### src/rtl/gpio_bank_if.sv
// Register-write bus between the register decoder (master) and the GPIO bank (slave).
interface gpio_bank_if #(
    parameter int unsigned WIDTH = 16
) ();
    logic             wr_en;
    logic [3:0]       wr_sel;
    logic [WIDTH-1:0] wr_data;

    modport master (output wr_en, output wr_sel, output wr_data);
    modport slave  (input  wr_en, input  wr_sel, input  wr_data);
endinterface

### src/rtl/gpio_bank.sv
// GPIO bank: direction/data registers with atomic set/clear/toggle, synchronised and
// debounced inputs, per-pin edge/level interrupt detection with sticky W1C status.
module gpio_bank #(
    parameter int unsigned WIDTH        = 16,
    parameter int unsigned SYNC_STAGES  = 2,
    parameter int unsigned DEBOUNCE_CYC = 4
) (
    input  logic             clk,
    input  logic             reset,
    gpio_bank_if.slave       bus,
    input  logic [WIDTH-1:0] pins_in,
    output logic [WIDTH-1:0] pins_out,
    output logic [WIDTH-1:0] pins_oe,
    output logic [WIDTH-1:0] data_in,
    output logic [WIDTH-1:0] dir_q,
    output logic [WIDTH-1:0] irq_status,
    output logic             irq
);

    typedef enum logic [3:0] {
        SEL_DATA     = 4'd0,
        SEL_SET      = 4'd1,
        SEL_CLR      = 4'd2,
        SEL_TOG      = 4'd3,
        SEL_DIR      = 4'd4,
        SEL_IRQ_EN   = 4'd5,
        SEL_IRQ_TYPE = 4'd6,
        SEL_IRQ_POL  = 4'd7,
        SEL_IRQ_BOTH = 4'd8,
        SEL_IRQ_W1C  = 4'd9
    } sel_e;

    localparam int unsigned CNT_W = (DEBOUNCE_CYC > 0) ? $clog2(DEBOUNCE_CYC + 1) : 1;
    localparam logic [CNT_W-1:0] CNT_LAST = CNT_W'((DEBOUNCE_CYC > 0) ? DEBOUNCE_CYC - 1 : 0);

    logic [WIDTH-1:0] wdata;
    logic             wen;
    logic [3:0]       wsel;

    logic [WIDTH-1:0] data_r;
    logic [WIDTH-1:0] dir_r;
    logic [WIDTH-1:0] en_r;
    logic [WIDTH-1:0] type_r;
    logic [WIDTH-1:0] pol_r;
    logic [WIDTH-1:0] both_r;
    logic [WIDTH-1:0] status_r;

    logic [WIDTH-1:0] sync_q [SYNC_STAGES];
    logic [WIDTH-1:0] s;
    logic [WIDTH-1:0] filt_q;
    logic [WIDTH-1:0] prev_q;

    logic [WIDTH-1:0] w1c;
    logic [WIDTH-1:0] rise;
    logic [WIDTH-1:0] fall;
    logic [WIDTH-1:0] edge_ev;
    logic [WIDTH-1:0] level_ev;

    assign wen   = bus.wr_en;
    assign wsel  = bus.wr_sel;
    assign wdata = bus.wr_data;

    // Control registers
    always_ff @(posedge clk) begin
        if (!reset) begin
            data_r <= '0;
            dir_r  <= '0;
            en_r   <= '0;
            type_r <= '0;
            pol_r  <= '0;
            both_r <= '0;
        end else if (wen) begin
            case (wsel)
                SEL_DATA:     data_r <= wdata;
                SEL_SET:      data_r <= data_r | wdata;
                SEL_CLR:      data_r <= data_r & ~wdata;
                SEL_TOG:      data_r <= data_r ^ wdata;
                SEL_DIR:      dir_r  <= wdata;
                SEL_IRQ_EN:   en_r   <= wdata;
                SEL_IRQ_TYPE: type_r <= wdata;
                SEL_IRQ_POL:  pol_r  <= wdata;
                SEL_IRQ_BOTH: both_r <= wdata;
                default:      ;
            endcase
        end
    end

    // Input synchroniser chain
    always_ff @(posedge clk) begin
        if (!reset) begin
            for (int unsigned i = 0; i < SYNC_STAGES; i++) begin
                sync_q[i] <= '0;
            end
        end else begin
            sync_q[0] <= pins_in;
            for (int unsigned i = 1; i < SYNC_STAGES; i++) begin
                sync_q[i] <= sync_q[i-1];
            end
        end
    end

    assign s = sync_q[SYNC_STAGES-1];

    generate
        if (DEBOUNCE_CYC == 0) begin : g_no_debounce
            always_ff @(posedge clk) begin
                if (!reset) begin
                    filt_q <= '0;
                end else begin
                    filt_q <= s;
                end
            end
        end else begin : g_debounce
            logic [CNT_W-1:0] cnt_q [WIDTH];

            // Counter only runs while s disagrees with filt; any return to filt restarts it.
            always_ff @(posedge clk) begin
                if (!reset) begin
                    filt_q <= '0;
                    for (int unsigned i = 0; i < WIDTH; i++) begin
                        cnt_q[i] <= '0;
                    end
                end else begin
                    for (int unsigned i = 0; i < WIDTH; i++) begin
                        if (s[i] == filt_q[i]) begin
                            cnt_q[i] <= '0;
                        end else if (cnt_q[i] == CNT_LAST) begin
                            filt_q[i] <= s[i];
                            cnt_q[i]  <= '0;
                        end else begin
                            cnt_q[i] <= cnt_q[i] + 1'b1;
                        end
                    end
                end
            end
        end
    endgenerate

    always_ff @(posedge clk) begin
        if (!reset) begin
            prev_q <= '0;
        end else begin
            prev_q <= filt_q;
        end
    end

    always_comb begin
        w1c      = (wen && (wsel == SEL_IRQ_W1C)) ? wdata : '0;
        rise     = filt_q & ~prev_q;
        fall     = ~filt_q & prev_q;
        edge_ev  = ~type_r & ((both_r & (filt_q ^ prev_q)) |
                              (~both_r & ~pol_r & rise) |
                              (~both_r & pol_r & fall));
        level_ev = type_r & ~(filt_q ^ pol_r);
    end

    // Edge events beat a same-cycle W1C; a level event yields to it for one
    // cycle and re-sets on the next edge if the level is still active.
    always_ff @(posedge clk) begin
        if (!reset) begin
            status_r <= '0;
        end else begin
            status_r <= (status_r & ~w1c) | edge_ev | (level_ev & ~w1c);
        end
    end

    assign pins_out   = data_r;
    assign pins_oe    = dir_r;
    assign dir_q      = dir_r;
    assign data_in    = (dir_r & data_r) | (~dir_r & filt_q);
    assign irq_status = status_r;
    assign irq        = |(status_r & en_r);

endmodule

### src/flat_wrapper.sv
// flat-port wrapper written by rule: the top's interface ports become plain ports
module gpio_bank_flat 
#(
    parameter int unsigned WIDTH        = 16,
    parameter int unsigned SYNC_STAGES  = 2,
    parameter int unsigned DEBOUNCE_CYC = 4
)
  (clk, reset, pins_in, pins_out, pins_oe, data_in, dir_q, irq_status, irq, bus_wr_en, bus_wr_sel, bus_wr_data);
  gpio_bank_if #(.WIDTH(WIDTH)) bus_i ();
  input  logic clk;
  input  logic reset;
  input  logic [WIDTH-1:0] pins_in;
  output logic [WIDTH-1:0] pins_out;
  output logic [WIDTH-1:0] pins_oe;
  output logic [WIDTH-1:0] data_in;
  output logic [WIDTH-1:0] dir_q;
  output logic [WIDTH-1:0] irq_status;
  output logic irq;
  input wire logic [$bits(bus_i.wr_en)-1:0] bus_wr_en;
  input wire logic [$bits(bus_i.wr_sel)-1:0] bus_wr_sel;
  input wire logic [$bits(bus_i.wr_data)-1:0] bus_wr_data;
  assign bus_i.wr_en = bus_wr_en;
  assign bus_i.wr_sel = bus_wr_sel;
  assign bus_i.wr_data = bus_wr_data;
  gpio_bank #(.WIDTH(WIDTH), .SYNC_STAGES(SYNC_STAGES), .DEBOUNCE_CYC(DEBOUNCE_CYC)) u_core (.clk(clk), .reset(reset), .bus(bus_i), .pins_in(pins_in), .pins_out(pins_out), .pins_oe(pins_oe), .data_in(data_in), .dir_q(dir_q), .irq_status(irq_status), .irq(irq));
endmodule
### config.mk
export PLATFORM = asap7
export DESIGN_NAME = gpio_bank_flat
export DESIGN_NICKNAME = d
export VERILOG_FILES = /design/src/rtl/gpio_bank_if.sv /design/src/rtl/gpio_bank.sv /design/src/flat_wrapper.sv
export SDC_FILE = /design/constraint.sdc
export NUM_CORES = 1
export LEC_CHECK = 0
export BUFFER_PORTS_ARGS = -buffer_cell BUFx4_ASAP7_75t_R
export CAP_MARGIN = 10
export CELL_PAD_IN_SITES_DETAIL_PLACEMENT = 0
export CELL_PAD_IN_SITES_GLOBAL_PLACEMENT = 2
export CORE_ASPECT_RATIO = 1.1
export CORE_MARGIN = 2
export CORE_UTILIZATION = 42
export CORNER = WC
export DETAILED_ROUTE_END_ITERATION = 6
export GPL_ROUTABILITY_DRIVEN = 1
export PLACE_DENSITY_LB_ADDON = 0.1
export SYNTH_ARGS = -nofsm -noshare
export SYNTH_HDL_FRONTEND = slang
export SYNTH_SLANG_ARGS = --single-unit
### constraint.sdc
# times in ps, capacitances in fF
create_clock -name clk -period 720 [get_ports clk]
set_clock_uncertainty 20 [all_clocks]
set_input_delay 36 -clock clk [delete_from_list [all_inputs] [get_ports clk]]
set_output_delay 36 -clock clk [all_outputs]
set_load 1 [all_outputs]
======== Word level (Yosys, flattened, before mapping) ========
Memories as Yosys holds them, arrays and structs flattened.
Index checks and enable logic that the tools add are counted.
Widths: inputs -> output; s select.
storage, ports and cells
  output and inout port bits .............. 81
  word-level logic and storage cells ...... 438
  bits of input ports ..................... 39
  bits in registers ....................... 144
  latch bits .............................. 0
  bits in read-only memories .............. 0
  memories kept ........................... 2
  memory bits (writable) .................. 80
memory list
  name                     depth  bits a word  rd ports  clocked after Yosys merged registers in  write ports  RTL line          RTL
  u_core.g_debounce.cnt_q  16     3            16        0                                        16           gpio_bank.sv:114  logic [CNT_W-1:0] cnt_q [WIDTH];
  u_core.sync_q            2      16           2         0                                        2            gpio_bank.sv:48   logic [WIDTH-1:0] sync_q [SYNC_STAGES];
operators by class
  magnitude comparators ................... 0
  bitwise logic cells ..................... 99
  reductions and logical operators ........ 26
  add/sub/neg operators ................... 16
  shift-type cells ........................ 0
  $mul .................................... 0
  muxes and demuxes ....................... 230
  equal/unequal tests ..................... 41
  divide/modulo/power cells ............... 0
operators with widths
  cell                 count
  $and 16x16->16       15
  $mux 1               178
  $mux 3               48
  $not 16->16          9
  $or 16x16->16        6
  $pmux 16 s4          1
  $or 1x1->1           50
  $add 3x1->3 const B  16
  $eq 3x2->1 const B   16
  $mux 16              3
  $xor 16x16->16       3
  $reduce_and 2->1     22
  $eq 1x1->1           16
  $eq 4x3->1 const B   4
  $not 1->1            16
  $reduce_or 16->1     1
  $eq 4x2->1 const B   2
  $eq 4x4->1 const B   2
  $eq 4x1->1 const B   1
  $logic_not 4->1      1
  $reduce_bool 4->1    1
  $logic_and 1x1->1    1

======== Logic depth before layout (Yosys ltp) ========
Gate-level depths: netlist (run 1).
  depth in word-level cells ............... 8
  mapped depth ............................ 8

======== Least setup slack after synthesis (run 1) ========
OpenSTA, ideal clock, no wires.
  kind .................................... input -> register
  start ................................... input bus_wr_sel[3]
  end ..................................... register u_core.both_r[8]
  data required time ...................... 672.4 ps
  arrival time ............................ 311.4 ps
  library setup time ...................... 27.6 ps
  path slack .............................. 361.1 ps
  stages on the path ...................... 8
  path through ............................ BUFx3 > INVx1 > OR5x1 > BUFx3 > BUFx3 > NAND2x1 > OA211x2 > BUFx2
between the ends
  word-level cells in the longest chain between the ends .. 2
RTL lines
  item                        RTL line            RTL
  start, declared             flat_wrapper.sv:20  input wire logic [$bits(bus_i.wr_sel)-1:0] bus_wr_sel;
  $eq 4x4->1                  gpio_bank.sv:73     case (wsel)
  $reduce_and 2->1 (no line)  n/a
  end signal, assigned        gpio_bank.sv:82     SEL_IRQ_BOTH: both_r <= wdata;
  end, declared               gpio_bank.sv:45     logic [WIDTH-1:0] both_r;
Every way passes these cells.
A chain may end at the register's enable or synchronous reset.

======== Worst setup path after layout (run 1) ========
  start ................................... register u_core.status_r[2], in the netlist u_core.irq_status[2]
  end ..................................... output irq
between the ends
  word-level cells in the longest chain between the ends .. 2
RTL lines
  item                    RTL line            RTL
  start, declared         gpio_bank.sv:46     logic [WIDTH-1:0] status_r;
  start signal, assigned  gpio_bank.sv:163    status_r <= (status_r & ~w1c) | edge_ev | (level_ev & ~w1c);
  $and 16x16->16          gpio_bank.sv:172    assign irq = |(status_r & en_r);
  $reduce_or 16->1        gpio_bank.sv:172
  end, declared           flat_wrapper.sv:18  output logic irq;
Every way passes these cells.

==> results of run 1 <==
state kept, by name, indices dropped and copies added, names as in the netlist:
name / flops
u_core.g_debounce.cnt_q: 48
u_core.filt_q: 16
u_core.prev_q: 16
u_core.en_r: 16
u_core.sync_q: 32
u_core.dir_q: 16
u_core.both_r: 16
u_core.irq_status: 16
u_core.pol_r: 16
u_core.pins_out: 16
u_core.type_r: 16
metal layers:
metal	track usage [%]	vias up
M1	-	3708
M2	16.0	4982
M3	13.6	359
M4	1.70	115
M5	1.63	0
M6	0	0
M7	0	-
power groups by stage:
stage                     logic, mW  registers, mW  clock network (mW)
after global routing         0.0546          0.303               0.262
final                        0.0515          0.303               0.247
after floorplan              0.0340          0.312                   0
after CTS                    0.0517          0.303               0.252
after global placement       0.0420          0.313                   0
after detailed placement     0.0421          0.313                   0
metrics by stage:
stage | worst slack, ps | cell area, sq um | power, mW | util [%] | cells
3_3_place_gp | 258 | 149 | 0.355 | 43.1 | 1174
6_report | 262 | 166 | 0.602 | 48.2 | 1363
2_1_floorplan | 361 | 147 | 0.346 | - | 1102
5_1_grt | 240 | 166 | 0.620 | 48.2 | 1363
4_1_cts | 253 | 166 | 0.607 | 48.1 | 1359
3_5_place_dp | 256 | 149 | 0.355 | 43.1 | 1174
worst paths after layout:
| kind | endpoint | slack [ps] |
|---|---|---|
| hold reg to reg | u_core.sync_q[0][24]$_SDFF_PN0_ | 47 |
| setup reg to reg | u_core.irq_status[3]$_SDFF_PN0_ | 353 |
| hold / removal | u_core.type_r[2]$_SDFFE_PN0P_ | 10 |
| setup / recovery | irq | 262 |
final cells by class:
cell class | instances | area, sq um
fill | 1772 | 179
inverter | 108 | 4.77
sequential | 224 | 65.3
tap | 144 | 4.20
timing repair buffer | 267 | 23.0
multi-input combinational | 569 | 61.8
clock buffer | 51 | 7.33
layout by cell type, fill, tap and decap left out, types with 2 or more instances in the layout:
master / n
AOI21x1_ASAP7_75t_R: 19
OA22x2_ASAP7_75t_R: 8
BUFx10_ASAP7_75t_R: 3
OR2x2_ASAP7_75t_R: 30
BUFx2_ASAP7_75t_R: 154
DFFHQNx1_ASAP7_75t_R: 224
NAND2x1_ASAP7_75t_R: 115
XOR2x2_ASAP7_75t_R: 60
OR3x1_ASAP7_75t_R: 8
OR5x1_ASAP7_75t_R: 2
OA21x2_ASAP7_75t_R: 40
BUFx4_ASAP7_75t_R: 121
OR4x1_ASAP7_75t_R: 5
BUFx8_ASAP7_75t_R: 26
NOR2x1_ASAP7_75t_R: 30
AO32x1_ASAP7_75t_R: 16
OAI21x1_ASAP7_75t_R: 16
AND4x1_ASAP7_75t_R: 22
AO21x1_ASAP7_75t_R: 8
OA211x2_ASAP7_75t_R: 125
AND3x1_ASAP7_75t_R: 32
AND2x2_ASAP7_75t_R: 19
INVx1_ASAP7_75t_R: 106
XNOR2x2_ASAP7_75t_R: 13
BUFx4f_ASAP7_75t_R: 11
logic make-up (layout without fill, tap and decap cells):
family / after synthesis / after routing / synth area share (%)
buf+inv: 309 / 426 / 13.6
simple gates: 264 / 264 / 16.0
compound gates: 232 / 232 / 18.0
flops: 224 / 224 / 44.4
xor+xnor: 73 / 73 / 7.96
synthesized netlist by cell type:
library cell	number	area, sq um
AND2x2_ASAP7_75t_R	19	1.66
AND3x1_ASAP7_75t_R	32	2.80
AND4x1_ASAP7_75t_R	22	2.25
AND5x1_ASAP7_75t_R	1	0.117
AO21x1_ASAP7_75t_R	8	0.700
AO32x1_ASAP7_75t_R	16	1.87
AOI21x1_ASAP7_75t_R	19	2.22
BUFx2_ASAP7_75t_R	189	13.8
BUFx3_ASAP7_75t_R	4	0.350
BUFx6f_ASAP7_75t_R	8	1.17
DFFHQNx1_ASAP7_75t_R	224	65.3
INVx1_ASAP7_75t_R	107	4.68
INVx2_ASAP7_75t_R	1	0.0583
NAND2x1_ASAP7_75t_R	115	10.1
NOR2x1_ASAP7_75t_R	30	2.62
OA211x2_ASAP7_75t_R	125	14.6
OA21x2_ASAP7_75t_R	40	4.08
OA22x2_ASAP7_75t_R	8	1.17
OAI21x1_ASAP7_75t_R	16	1.87
OR2x2_ASAP7_75t_R	30	2.62
OR3x1_ASAP7_75t_R	8	0.700
OR4x1_ASAP7_75t_R	5	0.510
OR5x1_ASAP7_75t_R	2	0.233
XNOR2x2_ASAP7_75t_R	13	2.08
XOR2x2_ASAP7_75t_R	60	9.62
critical path, stage by stage, from the launching register on:
cell                  delay (ps)
DFFHQNx1_ASAP7_75t_R         103
OA22x2_ASAP7_75t_R            51
AND4x1_ASAP7_75t_R            49
NAND2x1_ASAP7_75t_R           14
BUFx4_ASAP7_75t_R             40
what timing repair did:
action | 4_1_cts | 5_1_grt
hold endpoints to repair | 157 | 20
hold buffers | 134 | 4
gates resized for setup | 0 | 0
==> flow_metrics.py, run 1 <==
metrics = {
    "clocking": {
        "tritoncts.num_buffers": 28,
        "cts.repair_timing.setup_buffer_count": 0,
        "clock_latency_ps": 144,
        "maximum_clock_insertion_buffer_count": 3,
        "cts_tree": "built",
        "cts.root.buffer_cell": "BUFx4_ASAP7_75t_R",
        "level_count_of_the_clock_h_tree": 1,
        "cts.sink_count": 224,
        "worst_setup_hold_path_clk_slew_ps": 24,
    },
    "timing": {
        "worst-slew-pin-transition_ps": 240,
        "setup_tns_ps": 0,
        "maxSlewViolCount": 0,
        "setup_viol": 0,
        "max-slew-margin-rel_pct": 24.9,
        "timing.final.hold_violations": 0,
        "finalCritPeriodShare_pct": 63.6,
        "fmax_ghz": 2.18,
        "period_minus_slack_ps": 458,
        "rsz0062_at_grt": "false",
        "fin_worst_hold_slack_ps": 10.2,
    },
    "worst_hold_path": {
        "whs_path_depth": 4,
        "start_point_of_the_worst_min_delay_path": "bus_wr_data[2]",
        "type_of_the_tightest_min_delay_check": "input port to register",
    },
    "routing": {
        "drtPass1Iterations": 3,
        "detailed_route_vias_per_instance": 6.72,
        "ant_nets": 0,
        "post_drt_wl_per_cell_um": 2.19,
        "routedLengthm2_mm": 1.29,
        "route.final.wire_length_mm": 2.98,
        "detailedRoute.firstIterationViolations": 217,
        "drc": 0,
        "wl_m3_mm": 1.40,
        "routed.top_layer": "M5",
        "routed-via-count": 9164,
        "detailroute.wirelength.m4_um": 184,
    },
    "synth": {
        "share_of_the_yosys_chip_area_belonging_to_registers_pct": 44.4,
        "synthesized_area_per_cell_sq_um": 0.133,
        "synthesis.area_sq_um": 147,
        "ys_seq_elements": 224,
        "unique_cell_type_count_in_the_yosys_netlist": 25,
        "yosys_warnings": 1,
        "synthesis.instances": 1102,
        "synth.net_count": 1141,
    },
    "critical_path": {
        "worst_setup_path_end_kind": "primary output",
        "criticalPathCategory": "register to primary output",
        "critical_path.max_fanout": 3,
        "cp_data_required_time_ps": 664,
        "worst-endpoint-arrival_ps": 402,
        "worstSetupStartpointType": "register",
        "worst_setup_path_startpoint": "u_core.irq_status[2]$_SDFF_PN0_",
        "r2r-start": "u_core.filt_q[3]$_SDFFE_PN0P_",
        "r2r_cells": 6,
    },
    "pwr": {
        "cellPowerDensity_mw_per_mm2": 3620,
        "power.sequential.fraction_pct": 50.4,
        "power.share.switching_pct": 21.4,
        "clockPowerShare_pct": 41.1,
        "static-leakage-power_nw": 2430,
        "cellInternalPower_mw": 0.471,
        "irDropWorstVdd_v": 0.00144,
        "total_switching_power_mw": 0.129,
        "combinational_group_share_of_total_power_pct": 8.6,
    },
    "finish": {
        "design.final.nets": 1237,
        "antenna_cells_inserted": 0,
        "area_delta_synth_final_pct": 13.1,
        "final_layout_size_suffix_gt1_share_pct": 50.5,
    },
    "status": {
        "status": "completed",
    },
    "floorplanning": {
        "floorplan.initialDensity_pct": 42.6,
        "total_die_area_sq_um": 516,
        "width_of_the_die_um": 21.8,
        "die_height_um": 23.6,
        "core_area_sq_um": 345,
        "ios": 120,
        "std_cell_rows": 72,
    },
    "global_routing": {
        "largest_net_degree_at_the_start_of_global_routing": 95,
        "grt_first_pass_wirelength_mm": 4.59,
        "vias_in_the_first_global_route": 8466,
        "grt.overflow.total": 0,
        "track_usage_pct": 6.79,
    },
    "place": {
        "gpl.final_weighted_congestion": 0.524,
        "post_detailed_placement_half_perimeter_wirelength_mm": 1.93,
        "port_buffers": 119,
    },
    "run": {
        "maxCapViolCount": 0,
    },
}
(Power assumes the default switching activity.)
==> inputs of run 2 (changes only) <==
--- a/config.mk
+++ b/config.mk
@@ -5,13 +5,14 @@
 export SDC_FILE = /design/constraint.sdc
 export NUM_CORES = 1
 export LEC_CHECK = 0
+export ABC_AREA = 1
 export BUFFER_PORTS_ARGS = -buffer_cell BUFx4_ASAP7_75t_R
 export CAP_MARGIN = 10
 export CELL_PAD_IN_SITES_DETAIL_PLACEMENT = 0
 export CELL_PAD_IN_SITES_GLOBAL_PLACEMENT = 2
 export CORE_ASPECT_RATIO = 1.1
 export CORE_MARGIN = 2
-export CORE_UTILIZATION = 42
+export CORE_UTILIZATION = 40
 export CORNER = WC
 export DETAILED_ROUTE_END_ITERATION = 6
 export GPL_ROUTABILITY_DRIVEN = 1
==> constraint.sdc (replaced) <==
# times in ps, capacitances in fF
create_clock -name clk -period 430 [get_ports clk]
set_clock_uncertainty 20 [all_clocks]
set_input_delay 21.5 -clock clk [delete_from_list [all_inputs] [get_ports clk]]
set_output_delay 21.5 -clock clk [all_outputs]
set_load 1 [all_outputs]
==> run 2 against run 1 <==
Compared with the run above: critical path type unchanged; clock-buffer cell count up 2; global-route usage increased by 0.85 points; die area up 13%; setup slack lost 270 ps; final cell count up 25%; wire length grew 25%; core utilization increased by 2.1 points; sequential power grew 66%; the run now ends with negative setup slack unresolved.
==> flow_metrics.py, run 2 <==
metrics = {
    "pwr": {
        "power.share.switching_pct": 23.3,
        "power.sequential.fraction_pct": 45.9,
        "static-leakage-power_nw": 2670,
        "combinational_group_share_of_total_power_pct": 10.1,
        "total_switching_power_mw": 0.256,
        "cellPowerDensity_mw_per_mm2": 5480,
        "clockPowerShare_pct": 44.0,
        "irDropWorstVdd_v": 0.00306,
        "cellInternalPower_mw": 0.840,
    },
    "routing": {
        "drtPass1Iterations": 4,
        "detailedRoute.firstIterationViolations": 174,
        "ant_nets": 0,
        "route.final.wire_length_mm": 3.71,
        "routed-via-count": 11100,
        "detailed_route_vias_per_instance": 6.52,
        "drc": 0,
        "post_drt_wl_per_cell_um": 2.19,
    },
    "critical_path": {
        "r2r-start": "u_core.filt_q[6]$_SDFFE_PN0P_",
        "worst_setup_path_end_kind": "primary output",
        "critical_path.max_fanout": 2,
        "critical_path.most_common_cell": "NAND2x1_ASAP7_75t_R",
        "cp_data_required_time_ps": 389,
        "crit_family": "flip-flops",
        "cp_num_cells": 5,
        "criticalPathCategory": "register to primary output",
        "worstSetupStartpointType": "register",
        "path_cells": "OA22x2 -> NAND2x1 -> NOR2x1 -> NAND2x1 -> BUFx4f",
        "reg2reg_setup_slack_ps": 118,
        "worst-endpoint-arrival_ps": 399,
        "cp_num_buf_inv": 1,
        "max_stage_delay_ps": 89,
        "r2r_cells": 5,
        "worst_r2r_endpoint": "u_core.g_debounce.cnt_q[0][19]$_SDFF_PN0_",
        "critical_path.slowest_cell": "DFFHQNx1_ASAP7_75t_R",
    },
    "timing": {
        "rsz0062_at_grt": "true",
        "setup_tns_ps": -10.7,
        "timing.final.hold_violations": 0,
        "maxSlewViolCount": 0,
        "finalCritPeriodShare_pct": 102,
        "fmax_ghz": 2.27,
        "worst-slew-pin-transition_ps": 185,
        "setup_viol": 1,
        "max-slew-margin-rel_pct": 42.1,
        "period_minus_slack_ps": 441,
        "post-route-worst-setup-slack_ps": -10.7,
    },
    "synth": {
        "yosys_warnings": 1,
        "ys_seq_elements": 224,
        "synth-async-reset-ratio_pct": 0,
        "netlist.area_leader.share_pct": 40.1,
        "synthesized_area_per_cell_sq_um": 0.135,
        "synthesis.area_sq_um": 163,
        "ys.flop_type": "DFFHQNx1_ASAP7_75t_R",
        "synth.net_count": 1250,
        "share_of_the_yosys_chip_area_belonging_to_registers_pct": 40.1,
        "synth.cells.most_frequent": "DFFHQNx1_ASAP7_75t_R (224), AOI21x1_ASAP7_75t_R (160), INVx1_ASAP7_75t_R (156), NOR2x1_ASAP7_75t_R (117)",
        "synthesis.instances": 1211,
        "unique_cell_type_count_in_the_yosys_netlist": 24,
        "synth_most_common_cell": "DFFHQNx1_ASAP7_75t_R",
        "synth_top_area_cell": "DFFHQNx1_ASAP7_75t_R",
        "synth.top_cells.by_area": "DFFHQNx1_ASAP7_75t_R (40%), AOI21x1_ASAP7_75t_R (11%), NAND3x1_ASAP7_75t_R (9.1%)",
    },
    "worst_hold_path": {
        "whs_path_depth": 6,
        "worst_hold_path.endpoint": "u_core.pol_r[7]$_SDFFE_PN0P_",
        "start_point_of_the_worst_min_delay_path": "bus_wr_data[7]",
        "type_of_the_tightest_min_delay_check": "input port to register",
    },
    "floorplanning": {
        "total_die_area_sq_um": 585,
        "core_area_sq_um": 399,
        "floorplan.initialDensity_pct": 40.9,
        "die_height_um": 25.2,
        "std_cell_rows": 77,
        "ios": 120,
        "width_of_the_die_um": 23.3,
    },
    "global_routing": {
        "grt.overflow.total": 0,
        "track_usage_pct": 7.64,
        "largest_net_degree_at_the_start_of_global_routing": 51,
        "vias_in_the_first_global_route": 10700,
        "grt_first_pass_wirelength_mm": 5.77,
    },
    "clocking": {
        "clock_latency_ps": 150,
        "cts.sink_count": 224,
        "cts_tree": "built",
        "worst_setup_hold_path_clk_slew_ps": 23,
        "level_count_of_the_clock_h_tree": 1,
        "tritoncts.num_buffers": 30,
        "maximum_clock_insertion_buffer_count": 3,
        "cts.root.buffer_cell": "BUFx4_ASAP7_75t_R",
    },
    "finish": {
        "area_delta_synth_final_pct": 22.9,
        "reg_top3": "u_core.g_debounce.cnt_q x48, u_core.sync_q x32",
        "antenna_cells_inserted": 0,
        "final_common_cell": "BUFx2_ASAP7_75t_R",
        "largest_reg_flops": 48,
        "design.final.nets": 1561,
        "max_flop_register": "u_core.g_debounce.cnt_q",
        "final_layout_size_suffix_gt1_share_pct": 35.1,
        "finish.utilization_pct": 50.3,
        "layout.cells.most_common_list": "BUFx2_ASAP7_75t_R (237), DFFHQNx1_ASAP7_75t_R (224), AOI21x1_ASAP7_75t_R (160), INVx1_ASAP7_75t_R (140), BUFx4_ASAP7_75t_R (121)",
    },
    "place": {
        "port_buffers": 119,
        "post_detailed_placement_half_perimeter_wirelength_mm": 2.57,
        "gpl.final_weighted_congestion": 0.549,
    },
    "status": {
        "status": "finished, violations left",
        "violated_checks": "negative setup slack",
    },
    "run": {
        "maxCapViolCount": 0,
    },
}
-- run 2: cell count changes after synthesis, sizes merged, moves of 50 or more --
cell and delta:
AO21 +88, AOI21 +141, BUF -107, INV +50, NAND2 -70, NAND3 +93, NOR2 +104, OA211 -125
OAI21 +80, XOR2 -60
-- run 2: power groups by stage --
stage          combinational [mW]  clock (mW)  sequential (mW)
6_report                    0.111       0.484            0.504
3_5_place_dp               0.0902           0            0.521
4_1_cts                     0.111       0.491            0.504
3_3_place_gp               0.0899           0            0.521
5_1_grt                     0.117       0.508            0.504
2_1_floorplan              0.0718           0            0.520
-- run 2: kinds of logic after synthesis --
family          count (synthesis)  share of synthesized area (%)
xor+xnor                       16                           1.57
simple gates                  327                           22.4
flops                         224                           40.1
buf+inv                       252                           9.04
compound gates                392                           26.9
-- run 2: area by class of cell --
cell class,instances,area (sq um)
clock buffers,53,8.62
multi-input cells,735,83.0
well taps,154,4.49
clock inverters,2,0.146
repair buffers,373,31.7
fillers,2143,198
flip-flops and latches,224,65.3
inverters,158,7.23
-- run 2: layer usage --
layer,vias to the layer above,track usage (%),wire [um]
M1,4550,-,-
M2,6092,15.9,1410
M3,312,16.9,1950
M4,120,1.98,199
M5,2,1.96,152
M6,0,0,0
M7,-,0,0
-- run 2: worst max path at each step --
stage	startpoint	end	slack, ps
2_1_floorplan	u_core.filt_q[2]$_SDFFE_PN0P_	u_core.irq_status[2]$_SDFF_PN0_	148
5_1_grt	u_core.irq_status[1]$_SDFF_PN0_	irq	-32
4_1_cts	u_core.irq_status[3]$_SDFF_PN0_	irq	-18
3_5_place_dp	bus_wr_sel[3]	u_core.en_r[3]$_SDFFE_PN0P_	96
3_3_place_gp	bus_wr_sel[3]	u_core.en_r[4]$_SDFFE_PN0P_	98
6_report	u_core.irq_status[0]$_SDFF_PN0_	irq	-11
-- run 2: stage by stage --
stage | setup WS, ps | cells | total power, mW | hold WS [ps] | instance area, sq um
floorplan | 148 | 1211 | 0.591 | 11.1 | 163
global placement | 97.5 | 1416 | 0.611 | 49.4 | 175
detailed placement | 95.8 | 1416 | 0.611 | 49.4 | 175
CTS | -17.8 | 1690 | 1.11 | 1.10 | 200
global route | -31.9 | 1699 | 1.13 | 1.50 | 200
finish | -10.7 | 1699 | 1.10 | 10.6 | 200
-- run 2: what timing repair did --
action | CTS | global route
pin swaps | 4 | 3
gates resized for setup | 17 | 0
hold buffers | 187 | 3
gates cloned | 0 | 0
endpoints found under the hold margin | 175 | 6
setup endpoints to repair | 17 | 5
setup buffers | 32 | 6
-- run 2: worst min-delay path: cells and delay by family --
family,cells,cell delay [ps]
buffers and inverters,4,132
and+or+nand+nor,1,30
AOI/OAI and AO/OA,1,17
==> inputs of run 3 (changes only) <==
--- a/config.mk
+++ b/config.mk
@@ -17,6 +17,7 @@
 export DETAILED_ROUTE_END_ITERATION = 6
 export GPL_ROUTABILITY_DRIVEN = 1
 export PLACE_DENSITY_LB_ADDON = 0.1
+export SKIP_CTS_REPAIR_TIMING = 1
 export SYNTH_ARGS = -nofsm -noshare
 export SYNTH_HDL_FRONTEND = slang
 export SYNTH_SLANG_ARGS = --single-unit
==> run 3 against run 2 <==
Compared with the run above: the run still ends with negative setup slack unresolved; cell area grew 0.22%; sequential power is essentially flat; non-clock buffer count grew 6; worst hold slack lost 2.9 ps; clock-buffer cell count is the same; register-to-register slack is essentially flat; flip-flop and latch count is the same; clock power is essentially flat; global-route usage shrank 0.44 points; critical path depth is the same; sequential share of layout area shrank 0.071 points; first-iteration DRC count shrank 2.9%; critical path type unchanged; critical endpoint unchanged; largest power group unchanged.
==> flow_metrics.py, run 3 (synthesis gave the netlist of run 2 again) <==
metrics = {
    "status": {
        "status": "finished, violations left",
        "violated_checks": "negative setup slack",
    },
    "floorplanning": {
        "floorplan.initialDensity_pct": 40.9,
        "std_cell_rows": 77,
        "core_area_sq_um": 399,
        "width_of_the_die_um": 23.3,
        "total_die_area_sq_um": 585,
        "die_height_um": 25.2,
        "ios": 120,
    },
    "critical_path": {
        "worst-endpoint-arrival_ps": 409,
        "worstSetupStartpointType": "register",
        "cp_data_required_time_ps": 389,
        "critical_path.max_fanout": 3,
        "worst_setup_path_end_kind": "primary output",
        "reg2reg_setup_slack_ps": 116,
        "r2r-start": "u_core.filt_q[15]$_SDFFE_PN0P_",
        "criticalPathCategory": "register to primary output",
        "worst_setup_path_startpoint": "u_core.irq_status[0]$_SDFF_PN0_",
    },
    "routing": {
        "detailed_route_vias_per_instance": 6.49,
        "routed-via-count": 11100,
        "route.final.wire_length_mm": 3.66,
        "detailedRoute.firstIterationViolations": 169,
        "drc": 0,
        "detailroute.wirelength.m4_um": 187,
        "drtPass1Iterations": 4,
        "routedLengthm2_mm": 1.40,
        "post_drt_wl_per_cell_um": 2.15,
        "ant_nets": 0,
        "wl_m3_mm": 1.93,
    },
    "finish": {
        "multi_input_gate_area_in_the_final_layout_sq_um": 83.0,
        "area_delta_synth_final_pct": 23.2,
        "seqCellArea_sq_um": 65.3,
        "antenna_cells_inserted": 0,
        "largest_reg_flops": 48,
        "design.final.nets": 1567,
        "reg_top3": "u_core.g_debounce.cnt_q x48, u_core.sync_q x32",
        "final_layout_size_suffix_gt1_share_pct": 35.4,
        "finish.cell_count_without_fillers": 1705,
        "fillers": 2138,
        "layout.cells.most_common_list": "BUFx2_ASAP7_75t_R (244), DFFHQNx1_ASAP7_75t_R (224), AOI21x1_ASAP7_75t_R (160), INVx1_ASAP7_75t_R (140), BUFx4_ASAP7_75t_R (120)",
        "final_common_cell": "BUFx2_ASAP7_75t_R",
        "max_flop_register": "u_core.g_debounce.cnt_q",
    },
    "clocking": {
        "maximum_clock_insertion_buffer_count": 3,
        "level_count_of_the_clock_h_tree": 1,
        "tritoncts.num_buffers": 30,
        "worst_setup_hold_path_clk_slew_ps": 24,
        "clock_latency_ps": 150,
        "cts.sink_count": 224,
        "cts.root.buffer_cell": "BUFx4_ASAP7_75t_R",
        "cts_tree": "built",
    },
    "pwr": {
        "static-leakage-power_nw": 2680,
        "irDropWorstVdd_v": 0.00306,
        "cellPowerDensity_mw_per_mm2": 5460,
        "finalPower_mw": 1.10,
    },
    "place": {
        "port_buffers": 119,
        "dp_cells": 1416,
        "post_detailed_placement_half_perimeter_wirelength_mm": 2.57,
        "pre_cts_ws_ps": 95.8,
        "gpl.final_weighted_congestion": 0.549,
    },
    "timing": {
        "fmax_ghz": 2.22,
        "rsz0062_at_grt": "true",
        "period_minus_slack_ps": 451,
        "timing.final.hold_violations": 0,
        "max-slew-margin-rel_pct": 40.2,
        "finalCritPeriodShare_pct": 105,
        "maxSlewViolCount": 0,
        "worst-slew-pin-transition_ps": 191,
        "post-route-worst-setup-slack_ps": -20.8,
        "setup_viol": 1,
    },
    "worst_hold_path": {
        "start_point_of_the_worst_min_delay_path": "bus_wr_en",
        "type_of_the_tightest_min_delay_check": "input port to register",
    },
    "global_routing": {
        "grt_first_pass_wirelength_mm": 5.40,
        "largest_net_degree_at_the_start_of_global_routing": 51,
        "track_usage_pct": 7.20,
        "vias_in_the_first_global_route": 9720,
        "grt.overflow.total": 0,
    },
    "run": {
        "maxCapViolCount": 0,
    },
}
[run 3: cell count changes in the layout (fill, tap and decap cells not counted)]
cell,previous run,this run
BUFx2_ASAP7_75t_R,237,244
BUFx3_ASAP7_75t_R,5,4
BUFx4_ASAP7_75t_R,121,120
BUFx4f_ASAP7_75t_R,13,14
[run 3: critical path, cell delays in order (launching register included)]
cell,delay [ps]
DFFHQNx1_ASAP7_75t_R,96
OA22x2_ASAP7_75t_R,50
NAND2x1_ASAP7_75t_R,23
NOR2x1_ASAP7_75t_R,25
NAND2x1_ASAP7_75t_R,33
BUFx4f_ASAP7_75t_R,33
[run 3: layer usage]
| metal | part of all wire, % | GRT usage [%] | up-vias |
|---|---|---|---|
| M3 | 53 | 15.7 | 310 |
| M2 | 38 | 15.1 | 6055 |
| M5 | 4.0 | 1.93 | 4 |
| M4 | 5.1 | 2.04 | 126 |
| M6 | 0 | 0 | 0 |
| M7 | 0 | 0 | - |
| M1 | - | - | 4562 |
[run 3: worst paths after layout]
kind	endpoint	cells past startpoint
setup / recovery	irq	5
hold / removal	u_core.pins_out[0]$_SDFFE_PN0P_	7
setup reg to reg	u_core.g_debounce.cnt_q[0][46]$_SDFF_PN0_	5
hold reg to reg	u_core.sync_q[0][20]$_SDFF_PN0_	1
[run 3: where the power goes]
group	internal (mW)	leakage, nW	switching (mW)
clock	0.297	164	0.186
sequential	0.496	575	0.00751
combinational	0.0458	1940	0.0620
[run 3: layout make-up]
cell class	count	area share, %
Multi-Input combinational cell	735	41.3
Sequential cell	224	32.5
Timing Repair Buffer	379	16.0
Clock buffer	53	4.29
Inverter	158	3.60
Tap cell	154	2.24
Clock inverter	2	0.0726
[run 3: through the flow]
| stage | TNS [ps] | util [%] | hold slack, ps | instance area (sq um) |
|---|---|---|---|---|
| 6_report | -20.8 | 50.4 | 7.74 | 201 |
| 5_1_grt | -42.5 | 50.4 | -0.747 | 201 |
| 4_1_cts | -468 | 46.1 | -116 | 184 |
| 3_5_place_dp | 0 | 43.9 | 49.4 | 175 |
| 3_3_place_gp | 0 | 43.9 | 49.4 | 175 |
| 2_1_floorplan | 0 | - | 11.1 | 163 |
